File: src/rtl/sprite_motion.sv
// Per-frame sprite physics: move, gravity, edge reflection for four sprites.
// Positions are committed to the outputs together once per frame.
module sprite_motion #(
  parameter int GRAV = 1,
  parameter int VMAX = 63
) (
  input  logic              clock_162,
  input  logic              rst_l,
  input  logic              frame_tick,
  input  logic              run,
  input  logic              load_valid,
  output logic              load_ready,
  input  logic [1:0]        load_idx,
  input  logic [10:0]       load_row,
  input  logic [11:0]       load_col,
  input  logic signed [7:0] load_vrow,
  input  logic signed [7:0] load_vcol,
  output logic [3:0][10:0]  sprite_row,
  output logic [3:0][11:0]  sprite_col,
  output logic              busy,
  output logic              overrun,
  output logic [15:0]       frame_count
);

  typedef enum logic [1:0] {
    S_IDLE,
    S_ROW,
    S_COL,
    S_COMMIT
  } state_t;

  localparam logic signed [8:0]  VMX = 9'(VMAX);
  localparam logic signed [8:0]  GV  = 9'(GRAV);
  localparam logic signed [12:0] LO  = 13'sd63;
  localparam logic signed [12:0] RHI = 13'sd1136;
  localparam logic signed [12:0] CHI = 13'sd1536;

  state_t                state;
  logic [1:0]            idx;
  logic [3:0][10:0]      row;
  logic [3:0][11:0]      col;
  logic signed [7:0]     vrow [4];
  logic signed [7:0]     vcol [4];

  logic signed [12:0]    raw_r, raw_c, nxt_r, nxt_c;
  logic signed [7:0]     v_r, v_c;
  logic signed [8:0]     vg;
  logic [10:0]           ld_row;
  logic [11:0]           ld_col;

  function automatic logic signed [7:0] clamp_v(input logic signed [8:0] v);
    if (v > VMX)
      return VMX[7:0];
    else if (v < -VMX)
      return 8'(-VMX);
    else
      return v[7:0];
  endfunction

  assign busy       = (state != S_IDLE);
  assign load_ready = ~busy;

  always_comb begin
    raw_r = $signed({2'b00, row[idx]}) + 13'(vrow[idx]);
    nxt_r = raw_r;
    v_r   = vrow[idx];
    if (raw_r < LO) begin
      nxt_r = 13'sd126 - raw_r;
      v_r   = -vrow[idx];
    end else if (raw_r > RHI) begin
      nxt_r = 13'sd2272 - raw_r;
      v_r   = -vrow[idx];
    end
    vg = 9'(v_r) + GV;

    raw_c = $signed({1'b0, col[idx]}) + 13'(vcol[idx]);
    nxt_c = raw_c;
    v_c   = vcol[idx];
    if (raw_c < LO) begin
      nxt_c = 13'sd126 - raw_c;
      v_c   = -vcol[idx];
    end else if (raw_c > CHI) begin
      nxt_c = 13'sd3072 - raw_c;
      v_c   = -vcol[idx];
    end

    ld_row = load_row;
    if (load_row < 11'd63)
      ld_row = 11'd63;
    else if (load_row > 11'd1136)
      ld_row = 11'd1136;

    ld_col = load_col;
    if (load_col < 12'd63)
      ld_col = 12'd63;
    else if (load_col > 12'd1536)
      ld_col = 12'd1536;
  end

  always_ff @(posedge clock_162 or negedge rst_l) begin
    if (!rst_l) begin
      state       <= S_IDLE;
      idx         <= 2'd0;
      overrun     <= 1'b0;
      frame_count <= 16'd0;
      for (int i = 0; i < 4; i++) begin
        row[i]        <= 11'd600;
        col[i]        <= 12'(200 + 400 * i);
        vrow[i]       <= 8'sd0;
        vcol[i]       <= 8'sd0;
        sprite_row[i] <= 11'd600;
        sprite_col[i] <= 12'(200 + 400 * i);
      end
    end else begin
      if (frame_tick && busy)
        overrun <= 1'b1;
      unique case (state)
        S_IDLE: begin
          if (load_valid) begin
            row[load_idx]  <= ld_row;
            col[load_idx]  <= ld_col;
            vrow[load_idx] <= clamp_v(9'(load_vrow));
            vcol[load_idx] <= clamp_v(9'(load_vcol));
          end
          if (frame_tick) begin
            idx   <= 2'd0;
            state <= run ? S_ROW : S_COMMIT;
          end
        end
        S_ROW: begin
          row[idx]  <= nxt_r[10:0];
          vrow[idx] <= clamp_v(vg);
          state     <= S_COL;
        end
        S_COL: begin
          col[idx]  <= nxt_c[11:0];
          vcol[idx] <= v_c;
          idx       <= idx + 2'd1;
          state     <= (idx == 2'd3) ? S_COMMIT : S_ROW;
        end
        S_COMMIT: begin
          sprite_row  <= row;
          sprite_col  <= col;
          frame_count <= frame_count + 16'd1;
          state       <= S_IDLE;
        end
        default: state <= S_IDLE;
      endcase
    end
  end

endmodule

File: config.mk
export PLATFORM = ihp-sg13g2
export DESIGN_NAME = sprite_motion
export DESIGN_NICKNAME = d
export VERILOG_FILES = /design/src/rtl/sprite_motion.sv
export SDC_FILE = /design/constraint.sdc
export NUM_CORES = 1
export LEC_CHECK = 0
export BUFFER_PORTS_ARGS = -buffer_cell sg13g2_buf_4
export CORE_MARGIN = 22
export CORE_UTILIZATION = 50
export CTS_CLUSTER_SIZE = 6
export DETAILED_ROUTE_END_ITERATION = 12
export GPL_ROUTABILITY_DRIVEN = 0
export GPL_TIMING_DRIVEN = 0
export MAX_ROUTING_LAYER = Metal4
export PLACE_DENSITY_LB_ADDON = 0.1
export SYNTH_ARGS = -nofsm -noshare
export SYNTH_HDL_FRONTEND = slang
export SYNTH_SLANG_ARGS = --single-unit
File: constraint.sdc
create_clock -name clock_162 -period 3.1 [get_ports clock_162]
set_input_delay 0.62 -clock clock_162 [delete_from_list [all_inputs] [get_ports clock_162]]
set_output_delay 0.62 -clock clock_162 [all_outputs]
set_load 0.005 [all_outputs]
==> flow_metrics.py, run 1 <==
metrics = {
    "layout": {
        "drive_gt1_share_pct": 18.0,
        "final_cell_mix": "319 x buf_1, 263 x dfrbpq_1, 188 x o21ai_1",
        "final_area_mm2": 0.0351,
        "final_common_cell": "buf_1",
        "area_growth_syn_to_layout_pct": 26.1,
        "nNetsFinal": 2115,
        "antenna_cells": 0,
    },
    "global_route": {
        "antenna_found_initial": 0,
        "grt_max_degree": 9,
        "grt_use_metal2_pct": 28.0,
        "grt_pass1_wl_um": 110000,
        "use_metal3_pct": 21.9,
        "grt_usage_pct": 17.3,
        "grt_pass1_vias": 14000,
        "grt_remaining_overflow": 0,
        "metal4_usage_pct": 0.888,
        "grt.busiest_layer": "Metal2",
    },
    "clock_tree": {
        "cts.sinks": 265,
        "cts_made_buffers": 54,
        "cts_tree": "done",
        "htreeDepth": 3,
        "cts-root-buf": "buf_8",
        "cts_buffer_depth": 3,
        "worstSkewPairLatency_ps": 330,
        "cts.clk_slew.worst_paths_ps": 20,
        "postCtsHoldBufs": 0,
    },
    "logic_synthesis": {
        "synthFlopType": "dfrbpq_1",
        "ys_seq_area_share_pct": 46.6,
        "ys_types": 38,
        "syn_nets": 1675,
        "synth_cells": 1629,
        "synth_area_leaders": "dfrbpq_1 47%, o21ai_1 6.1%, mux4_1 5.5%",
        "syn_area_mm2": 0.0279,
        "ys_seq_elements": 265,
        "ys_warn_count": 1,
        "yosysTopAreaCell": "dfrbpq_1",
        "yosysTopAreaCellShare_pct": 46.6,
        "syn-mean-instance-area_um2": 17.1,
    },
    "floorplanning": {
        "num_rows": 62,
        "core_area_mm2": 0.0552,
        "io_pins": 157,
        "die_w_um": 280,
        "fp.dieArea_mm2": 0.0785,
        "fp.dieH_um": 280,
        "tap_cells": 0,
        "start_util_pct": 50.5,
    },
    "sta": {
        "period_share_pct": 99.5,
        "fin_crit_ps": 3080,
        "relSlewSlack_pct": 84.4,
        "setup_viol": 0,
        "drv_fanout": 0,
        "maxSlewViolCount": 0,
        "fin_skew_ps": 16.0,
        "rsz0062_at_grt": "yes",
        "tightest_slew_ps": 391,
        "finalHoldViolations": 0,
        "fmax_mhz": 324,
    },
    "worst_setup_path": {
        "critPathArrivalTime_ps": 3270,
        "worst_setup_path_end_kind": "flop",
        "critPathLaunch": "idx[0]$_DFFE_PN0P_",
        "crit_end": "vrow[21]$_DFFE_PN0P_",
        "r2r_start": "idx[0]$_DFFE_PN0P_",
        "r2r_slack_ps": 20,
        "required_ps": 3280,
        "crit_fanout": 8,
        "critPathLaunchType": "flop",
        "worstSetupPathType": "reg2reg",
        "r2r-end": "vrow[21]$_DFFE_PN0P_",
        "reg2reg_depth": 25,
    },
    "route": {
        "vias_per_cell": 6.93,
        "routed_wl_um": 77600,
        "drc_errors": 0,
        "first_pass_iters": 5,
        "wl_per_cell_um": 37.4,
        "vias": 14400,
        "ant_nets": 0,
        "drtIter0Drc": 1101,
    },
    "place": {
        "io_buffer_count": 152,
        "dpl.hpwl_um": 59800,
        "placed_area_mm2": 0.0310,
    },
    "run": {
        "cap_violations": 0,
    },
    "min_path": {
        "hold_path.class": "reg2reg",
    },
    "outcome": {
        "status": "completed",
    },
}
cell usage after synthesis (30+ instances only):
| cell | count |
|---|---|
| a21oi_1 | 36 |
| xor2_1 | 32 |
| a221oi_1 | 51 |
| nand3_1 | 31 |
| a21o_1 | 39 |
| a22oi_1 | 104 |
| o21ai_1 | 188 |
| nand2_1 | 125 |
| xnor2_1 | 44 |
| nor2_1 | 98 |
| and2_1 | 37 |
| buf_1 | 147 |
| mux4_1 | 40 |
| nor2b_1 | 31 |
| inv_1 | 78 |
| mux2_1 | 83 |
| dfrbpq_1 | 265 |
| buf_2 | 30 |
sequential cells by signal (all words and copies together), names as in the netlist, 2 cells and up:
register	flops
frame_count	16
col	48
sprite_row	44
vcol	32
state	2
vrow	28
sprite_col	48
idx	2
row	44
through the flow:
stage / setup TNS, ps / hold slack (ps) / cells / util, % / setup WS (ps)
final: 0 / 286 / 2072 / 63.6 / 16.4
after global routing: -4630 / 300 / 2072 / 63.6 / -129
after CTS: 0 / 286 / 2002 / 61.8 / 3.41
after detailed placement: -176850 / 280 / 1910 / 56.2 / -1620
after global placement: -11.2 / 275 / 1781 / 54.5 / -8.12
after floorplan: 0 / 263 / 1629 / - / 585
critical path, cell delays in order (launching register included):
cell	delay (ps)
dfrbpq_2	210
buf_16	80
buf_16	60
buf_16	60
buf_2	110
buf_8	90
mux4_1	280
nor2_2	130
nor4_2	70
a221oi_1	240
buf_2	180
buf_1	80
or2_1	70
a221oi_1	70
buf_2	110
buf_2	90
nand2_1	40
nand3_1	110
buf_4	120
buf_8	80
buf_4	90
or2_1	140
nand3b_1	60
nand4_1	130
buf_2	130
o21ai_1	100
how the worst min path moves through the flow:
stage               slack (ps)                          to                  startpoint  cells past startpoint
finish                     290   sprite_col[0]$_DFFE_PN0P_   sprite_col[0]$_DFFE_PN0P_                      2
global route               300  sprite_col[17]$_DFFE_PN0P_  sprite_col[17]$_DFFE_PN0P_                      2
CTS                        290  sprite_col[46]$_DFFE_PN1P_  sprite_col[46]$_DFFE_PN1P_                      2
detailed placement         280  sprite_col[46]$_DFFE_PN1P_  sprite_col[46]$_DFFE_PN1P_                      2
global placement           280         overrun$_DFFE_PN0P_         overrun$_DFFE_PN0P_                      1
floorplan                  260  sprite_col[21]$_DFFE_PN1P_  sprite_col[21]$_DFFE_PN1P_                      2
layer usage:
metal   wire length [um]  up-vias
Metal1                 -     6851
Metal2             35000     6832
Metal3             37600      680
Metal4              4900        0
Metal5                 0        -
logic make-up (layout without fill, tap and decap cells):
logic type	count (synthesis)	count (layout)	synth area share, %
simple gates	459	459	14.3
compound gates	422	422	16.0
buf+inv	284	727	8.32
flops	265	265	46.6
mux	123	123	10.9
xor+xnor	76	76	3.96
timing repair:
action,CTS,global route
endpoints found under the setup margin,153,129
setup buffers,38,89
resized for setup,67,62
pin swaps,31,79
cloned,0,0
area by class of cell:
cell class	count	area, um^2
Sequential cell	265	13000
Multi-Input combinational cell	1080	12700
Inverter	81	454
Timing Repair Buffer	405	4770
Buffer	182	1830
Clock inverter	2	16.3
Clock buffer	57	2390
Fill cell	2702	20100
Power of run 1 is not shown: default switching activity piles up to over one toggle a cycle in this logic, so the estimate is an artifact.
==> run 2: changes to the inputs <==
- CORE_UTILIZATION: 50 -> 54
==> flow_metrics.py, run 2 (synthesized netlist as in run 1, its figures left out) <==
metrics = {
    "sta": {
        "rsz0062_at_grt": "yes",
        "fin_skew_ps": 18.2,
        "period_share_pct": 102,
        "fmax_mhz": 317,
        "setup_viol": 8,
        "worst_slack_ps": -57.3,
        "relSlewSlack_pct": 84.2,
        "drv_fanout": 0,
        "finalHoldViolations": 0,
        "maxSlewViolCount": 0,
        "tightest_slew_ps": 397,
        "fin_crit_ps": 3160,
    },
    "worst_setup_path": {
        "worstSetupPathType": "reg2reg",
        "critPathLaunchType": "flop",
        "timing.critical_path.mode_cell": "buf_16",
        "critPathArrivalTime_ps": 3330,
        "slowest_delay_ps": 220,
        "cp_slowest_cell": "mux4_1",
        "r2r_slack_ps": -60,
        "path_cells": "buf_16, buf_16, buf_16, buf_16, mux4_1, buf_8, nand2b_2, o21ai_1, a22oi_1, buf_2, o21ai_1, buf_4, nand4_1, buf_2, a221oi_1, buf_2, nor4_2, nand2b_1, buf_8, buf_16, o21ai_1, xor2_1, a221oi_1",
        "reg2reg_depth": 23,
        "required_ps": 3270,
        "worst_setup_path_end_kind": "flop",
        "crit_fanout": 8,
    },
    "min_path": {
        "hold_path.class": "reg2reg",
        "whs_path_depth": 2,
    },
    "global_route": {
        "grt_pass1_vias": 14000,
        "antenna_found_initial": 0,
        "use_metal3_pct": 22.8,
        "grt_remaining_overflow": 0,
        "grt_usage_pct": 18.3,
        "grt_pass1_wl_um": 110000,
        "grt_max_degree": 9,
        "grt.busiest_layer": "Metal2",
        "grt_use_metal2_pct": 30.3,
        "metal4_usage_pct": 0.508,
    },
    "layout": {
        "regArea_mm2": 0.0130,
        "final_common_cell": "buf_1",
        "multi_input_area_mm2": 0.0127,
        "filler_cell_count": 2324,
        "finalNonFillerCells": 2057,
        "nNetsFinal": 2100,
        "antenna_cells": 0,
        "final_area_mm2": 0.0350,
        "area_growth_syn_to_layout_pct": 25.4,
        "top_regs": "col (48), sprite_col (48)",
        "drive_gt1_share_pct": 17.6,
        "final_cell_mix": "316 x buf_1, 263 x dfrbpq_1, 188 x o21ai_1",
    },
    "outcome": {
        "violations": "negative setup slack",
        "status": "finished with violations",
    },
    "clock_tree": {
        "cts.clk_slew.worst_paths_ps": 30,
        "cts_made_buffers": 54,
        "cts.sinks": 265,
        "htreeDepth": 3,
        "cts_buffer_depth": 3,
        "worstSkewPairLatency_ps": 330,
        "cts-root-buf": "buf_8",
        "cts_tree": "done",
    },
    "floorplanning": {
        "start_util_pct": 55.1,
        "die_w_um": 271,
        "core_area_mm2": 0.0506,
        "fp.dieH_um": 271,
        "fp.dieArea_mm2": 0.0736,
        "num_rows": 59,
        "io_pins": 157,
        "tap_cells": 0,
    },
    "place": {
        "placed_area_mm2": 0.0310,
        "dpl.hpwl_um": 58500,
        "io_buffer_count": 152,
        "post-place-cells": 1910,
    },
    "route": {
        "vias_per_cell": 7.04,
        "routed-wl-metal3_um": 36900,
        "drc_errors": 0,
        "first_pass_iters": 5,
        "wl_metal2_um": 35000,
        "ant_nets": 0,
        "drtIter0Drc": 1168,
        "dr_wl_metal4_um": 4580,
        "routed_wl_um": 76500,
        "wl_per_cell_um": 37.2,
        "vias": 14500,
    },
    "run": {
        "cap_violations": 0,
    },
}
-- run 2: path summary, 6_finish.rpt --
check | startpoint | endpoint
setup / recovery | idx[0]$_DFFE_PN0P_ | col[16]$_DFFE_PN1P_
hold / removal | sprite_col[41]$_DFFE_PN1P_ | sprite_col[41]$_DFFE_PN1P_
setup reg to reg | idx[0]$_DFFE_PN0P_ | col[16]$_DFFE_PN1P_
hold reg to reg | sprite_col[41]$_DFFE_PN1P_ | sprite_col[41]$_DFFE_PN1P_
max in group asynchronous | rst_l | col[36]$_DFFE_PN0P_
min in group asynchronous | rst_l | row[6]$_DFFE_PN1P_
-- run 2: per-layer routing --
layer / vias to the layer above / part of all wire (%)
Metal1: 6827 / -
Metal2: 6956 / 46
Metal3: 698 / 48
Metal4: 0 / 6.0
Metal5: - / 0
-- run 2: per-stage QoR --
| step | setup WS, ps | hold slack, ps | TNS, ps | utilization [%] |
|---|---|---|---|---|
| global placement | 23.8 | 275 | 0 | 59.4 |
| global route | -196 | 300 | -8230 | 69.1 |
| CTS | 7.01 | 284 | 0 | 67.7 |
| floorplan | 585 | 263 | 0 | - |
| finish | -57.3 | 281 | -194 | 69.1 |
| detailed placement | -1600 | 275 | -182260 | 61.3 |
-- run 2: layout make-up --
cell class | count | area share (%)
timing repair buffer | 383 | 12.9
sequential | 265 | 37.1
buffer | 189 | 5.39
clock inverter | 2 | 0.0467
inverter | 81 | 1.30
clock buffer | 57 | 6.83
multi-input combinational | 1080 | 36.4
-- run 2: worst max-delay path: cells and delay by family (launching register included) --
| kind | cells | cell delay (ps) |
|---|---|---|
| DFF | 1 | 210 |
| and+or+nand+nor | 4 | 430 |
| muxes | 1 | 220 |
| buffers and inverters | 11 | 1120 |
| AOI/OAI and AO/OA | 6 | 810 |
| xor gates and xnor gates | 1 | 210 |
-- run 2: what timing repair did --
action	in CTS	in global routing
setup buffers	44	62
cloned	0	0
pin swaps	37	78
hold buffers	0	0
setup endpoints to repair	153	128
gates resized for setup	70	55
Power of run 2 is left out for the same reason.
==> run 3: changes to the inputs <==
- PLACE_DENSITY_LB_ADDON: 0.1 -> 0.12
- RECOVER_POWER: default -> 25
==> flow_metrics.py, run 3 (synthesized netlist as in run 1, its figures left out) <==
metrics = {
    "outcome": {
        "status": "completed",
    },
    "layout": {
        "multi_input_area_mm2": 0.0127,
        "final_area_mm2": 0.0349,
        "finalNonFillerCells": 2063,
        "drive_gt1_share_pct": 14.2,
        "final_cell_mix": "337 x buf_1, 263 x dfrbpq_1, 188 x o21ai_1",
        "top_regs": "col (48), sprite_col (48)",
        "area_growth_syn_to_layout_pct": 25.2,
        "antenna_cells": 0,
        "final_common_cell": "buf_1",
        "regArea_mm2": 0.0130,
        "filler_cell_count": 2320,
        "nNetsFinal": 2106,
    },
    "place": {
        "io_buffer_count": 152,
        "post-place-cells": 1912,
        "dpl.hpwl_um": 58200,
        "place_ws_ps": -1720,
        "placed_area_mm2": 0.0310,
    },
    "route": {
        "vias": 14300,
        "ant_nets": 0,
        "vias_per_cell": 6.94,
        "wl_per_cell_um": 36.8,
        "drc_errors": 0,
        "routed_wl_um": 75900,
        "drtIter0Drc": 1277,
        "first_pass_iters": 5,
    },
    "global_route": {
        "grt_remaining_overflow": 0,
        "metal4_usage_pct": 0.727,
        "grt_pass1_wl_um": 109000,
        "grt_use_metal2_pct": 29.8,
        "use_metal3_pct": 22.6,
        "grt.busiest_layer": "Metal2",
        "grt_pass1_vias": 14000,
        "grt_usage_pct": 18.1,
        "grt_max_degree": 9,
        "antenna_found_initial": 0,
    },
    "sta": {
        "setup_viol": 0,
        "tightest_slew_ps": 378,
        "drv_fanout": 0,
        "fin_skew_ps": 15.3,
        "finalHoldViolations": 0,
        "relSlewSlack_pct": 84.9,
        "maxSlewViolCount": 0,
        "holdWs_ps": 277,
        "fmax_mhz": 327,
        "worst_slack_ps": 38.3,
        "fin_crit_ps": 3060,
        "period_share_pct": 98.8,
        "rsz0062_at_grt": "yes",
    },
    "floorplanning": {
        "num_rows": 59,
        "core_area_mm2": 0.0506,
        "tap_cells": 0,
        "die_w_um": 271,
        "fp.dieArea_mm2": 0.0736,
        "start_util_pct": 55.1,
        "io_pins": 157,
        "fp.dieH_um": 271,
    },
    "clock_tree": {
        "cts.sinks": 265,
        "cts.clk_slew.worst_paths_ps": 20,
        "cts_tree": "done",
        "cts-root-buf": "buf_8",
        "cts_buffer_depth": 3,
        "cts_made_buffers": 54,
        "htreeDepth": 3,
        "worstSkewPairLatency_ps": 320,
    },
    "worst_setup_path": {
        "worstSetupPathType": "reg2reg",
        "crit_fanout": 8,
        "critPathArrivalTime_ps": 3220,
        "critPathLaunch": "idx[0]$_DFFE_PN0P_",
        "required_ps": 3250,
        "r2r_slack_ps": 40,
        "critPathLaunchType": "flop",
        "worst_setup_path_end_kind": "flop",
        "r2r_start": "idx[0]$_DFFE_PN0P_",
    },
    "min_path": {
        "hold_path.class": "reg2reg",
        "min_from": "sprite_col[43]$_DFFE_PN0P_",
    },
    "run": {
        "cap_violations": 0,
    },
}
-- run 3: cell count changes in the layout (fill, tap and decap cells not counted), sizes merged --
cell / before / now
dlygate4sd2: 0 / 60
buf: 629 / 575
-- run 3: area by class of cell --
class	count	area share, %
sequential	265	37.2
clock buffer	57	6.85
clock inverter	2	0.0468
multi-input combinational	1080	36.5
timing repair buffer	397	13.0
inverter	81	1.30
buffer	181	5.13
-- run 3: stage by stage --
step | utilization [%] | setup TNS (ps)
after floorplan | - | 0
after global placement | 59.4 | 0
after detailed placement | 61.3 | -196720
after CTS | 67.7 | 0
after global routing | 68.9 | -1890
final | 68.9 | 0
-- run 3: what timing repair did --
action	4_1_cts	5_1_grt
resized for setup	66	46
setup buffers	54	61
endpoints found under the hold margin	0	0
endpoints found under the setup margin	153	126
pin swaps	39	87
hold buffers	0	0
-- run 3: layer usage --
layer   part of all wire, %  routed length, um
Metal2                   45              34500
Metal3                   48              36500
Metal4                  6.5               4900
Metal5                    0                  0
-- run 3: worst max-delay path: stages, from the launching register on --
cell	delay (ps)
dfrbpq_2	220
buf_16	90
buf_16	70
buf_16	70
buf_16	80
buf_16	80
buf_16	90
mux4_1	190
buf_8	100
buf_8	80
and2_2	100
a221oi_1	200
nor2_2	80
o21ai_1	170
nand4_1	160
a21o_1	170
nor4_2	150
nand2b_1	120
buf_8	100
buf_2	80
a22oi_1	80
xor2_1	150
buf_8	110
a221oi_1	150
-- run 3: worst paths after layout --
kind	endpoint	cells after the start
max reg2reg	col[30]$_DFFE_PN1P_	23
min in group asynchronous	sprite_col[45]$_DFFE_PN0P_	3
min	sprite_col[43]$_DFFE_PN0P_	2
max	col[30]$_DFFE_PN1P_	23
max in group asynchronous	frame_count[14]$_DFFE_PN0P_	7
min reg2reg	sprite_col[43]$_DFFE_PN0P_	2
Power of run 3 is left out for the same reason.
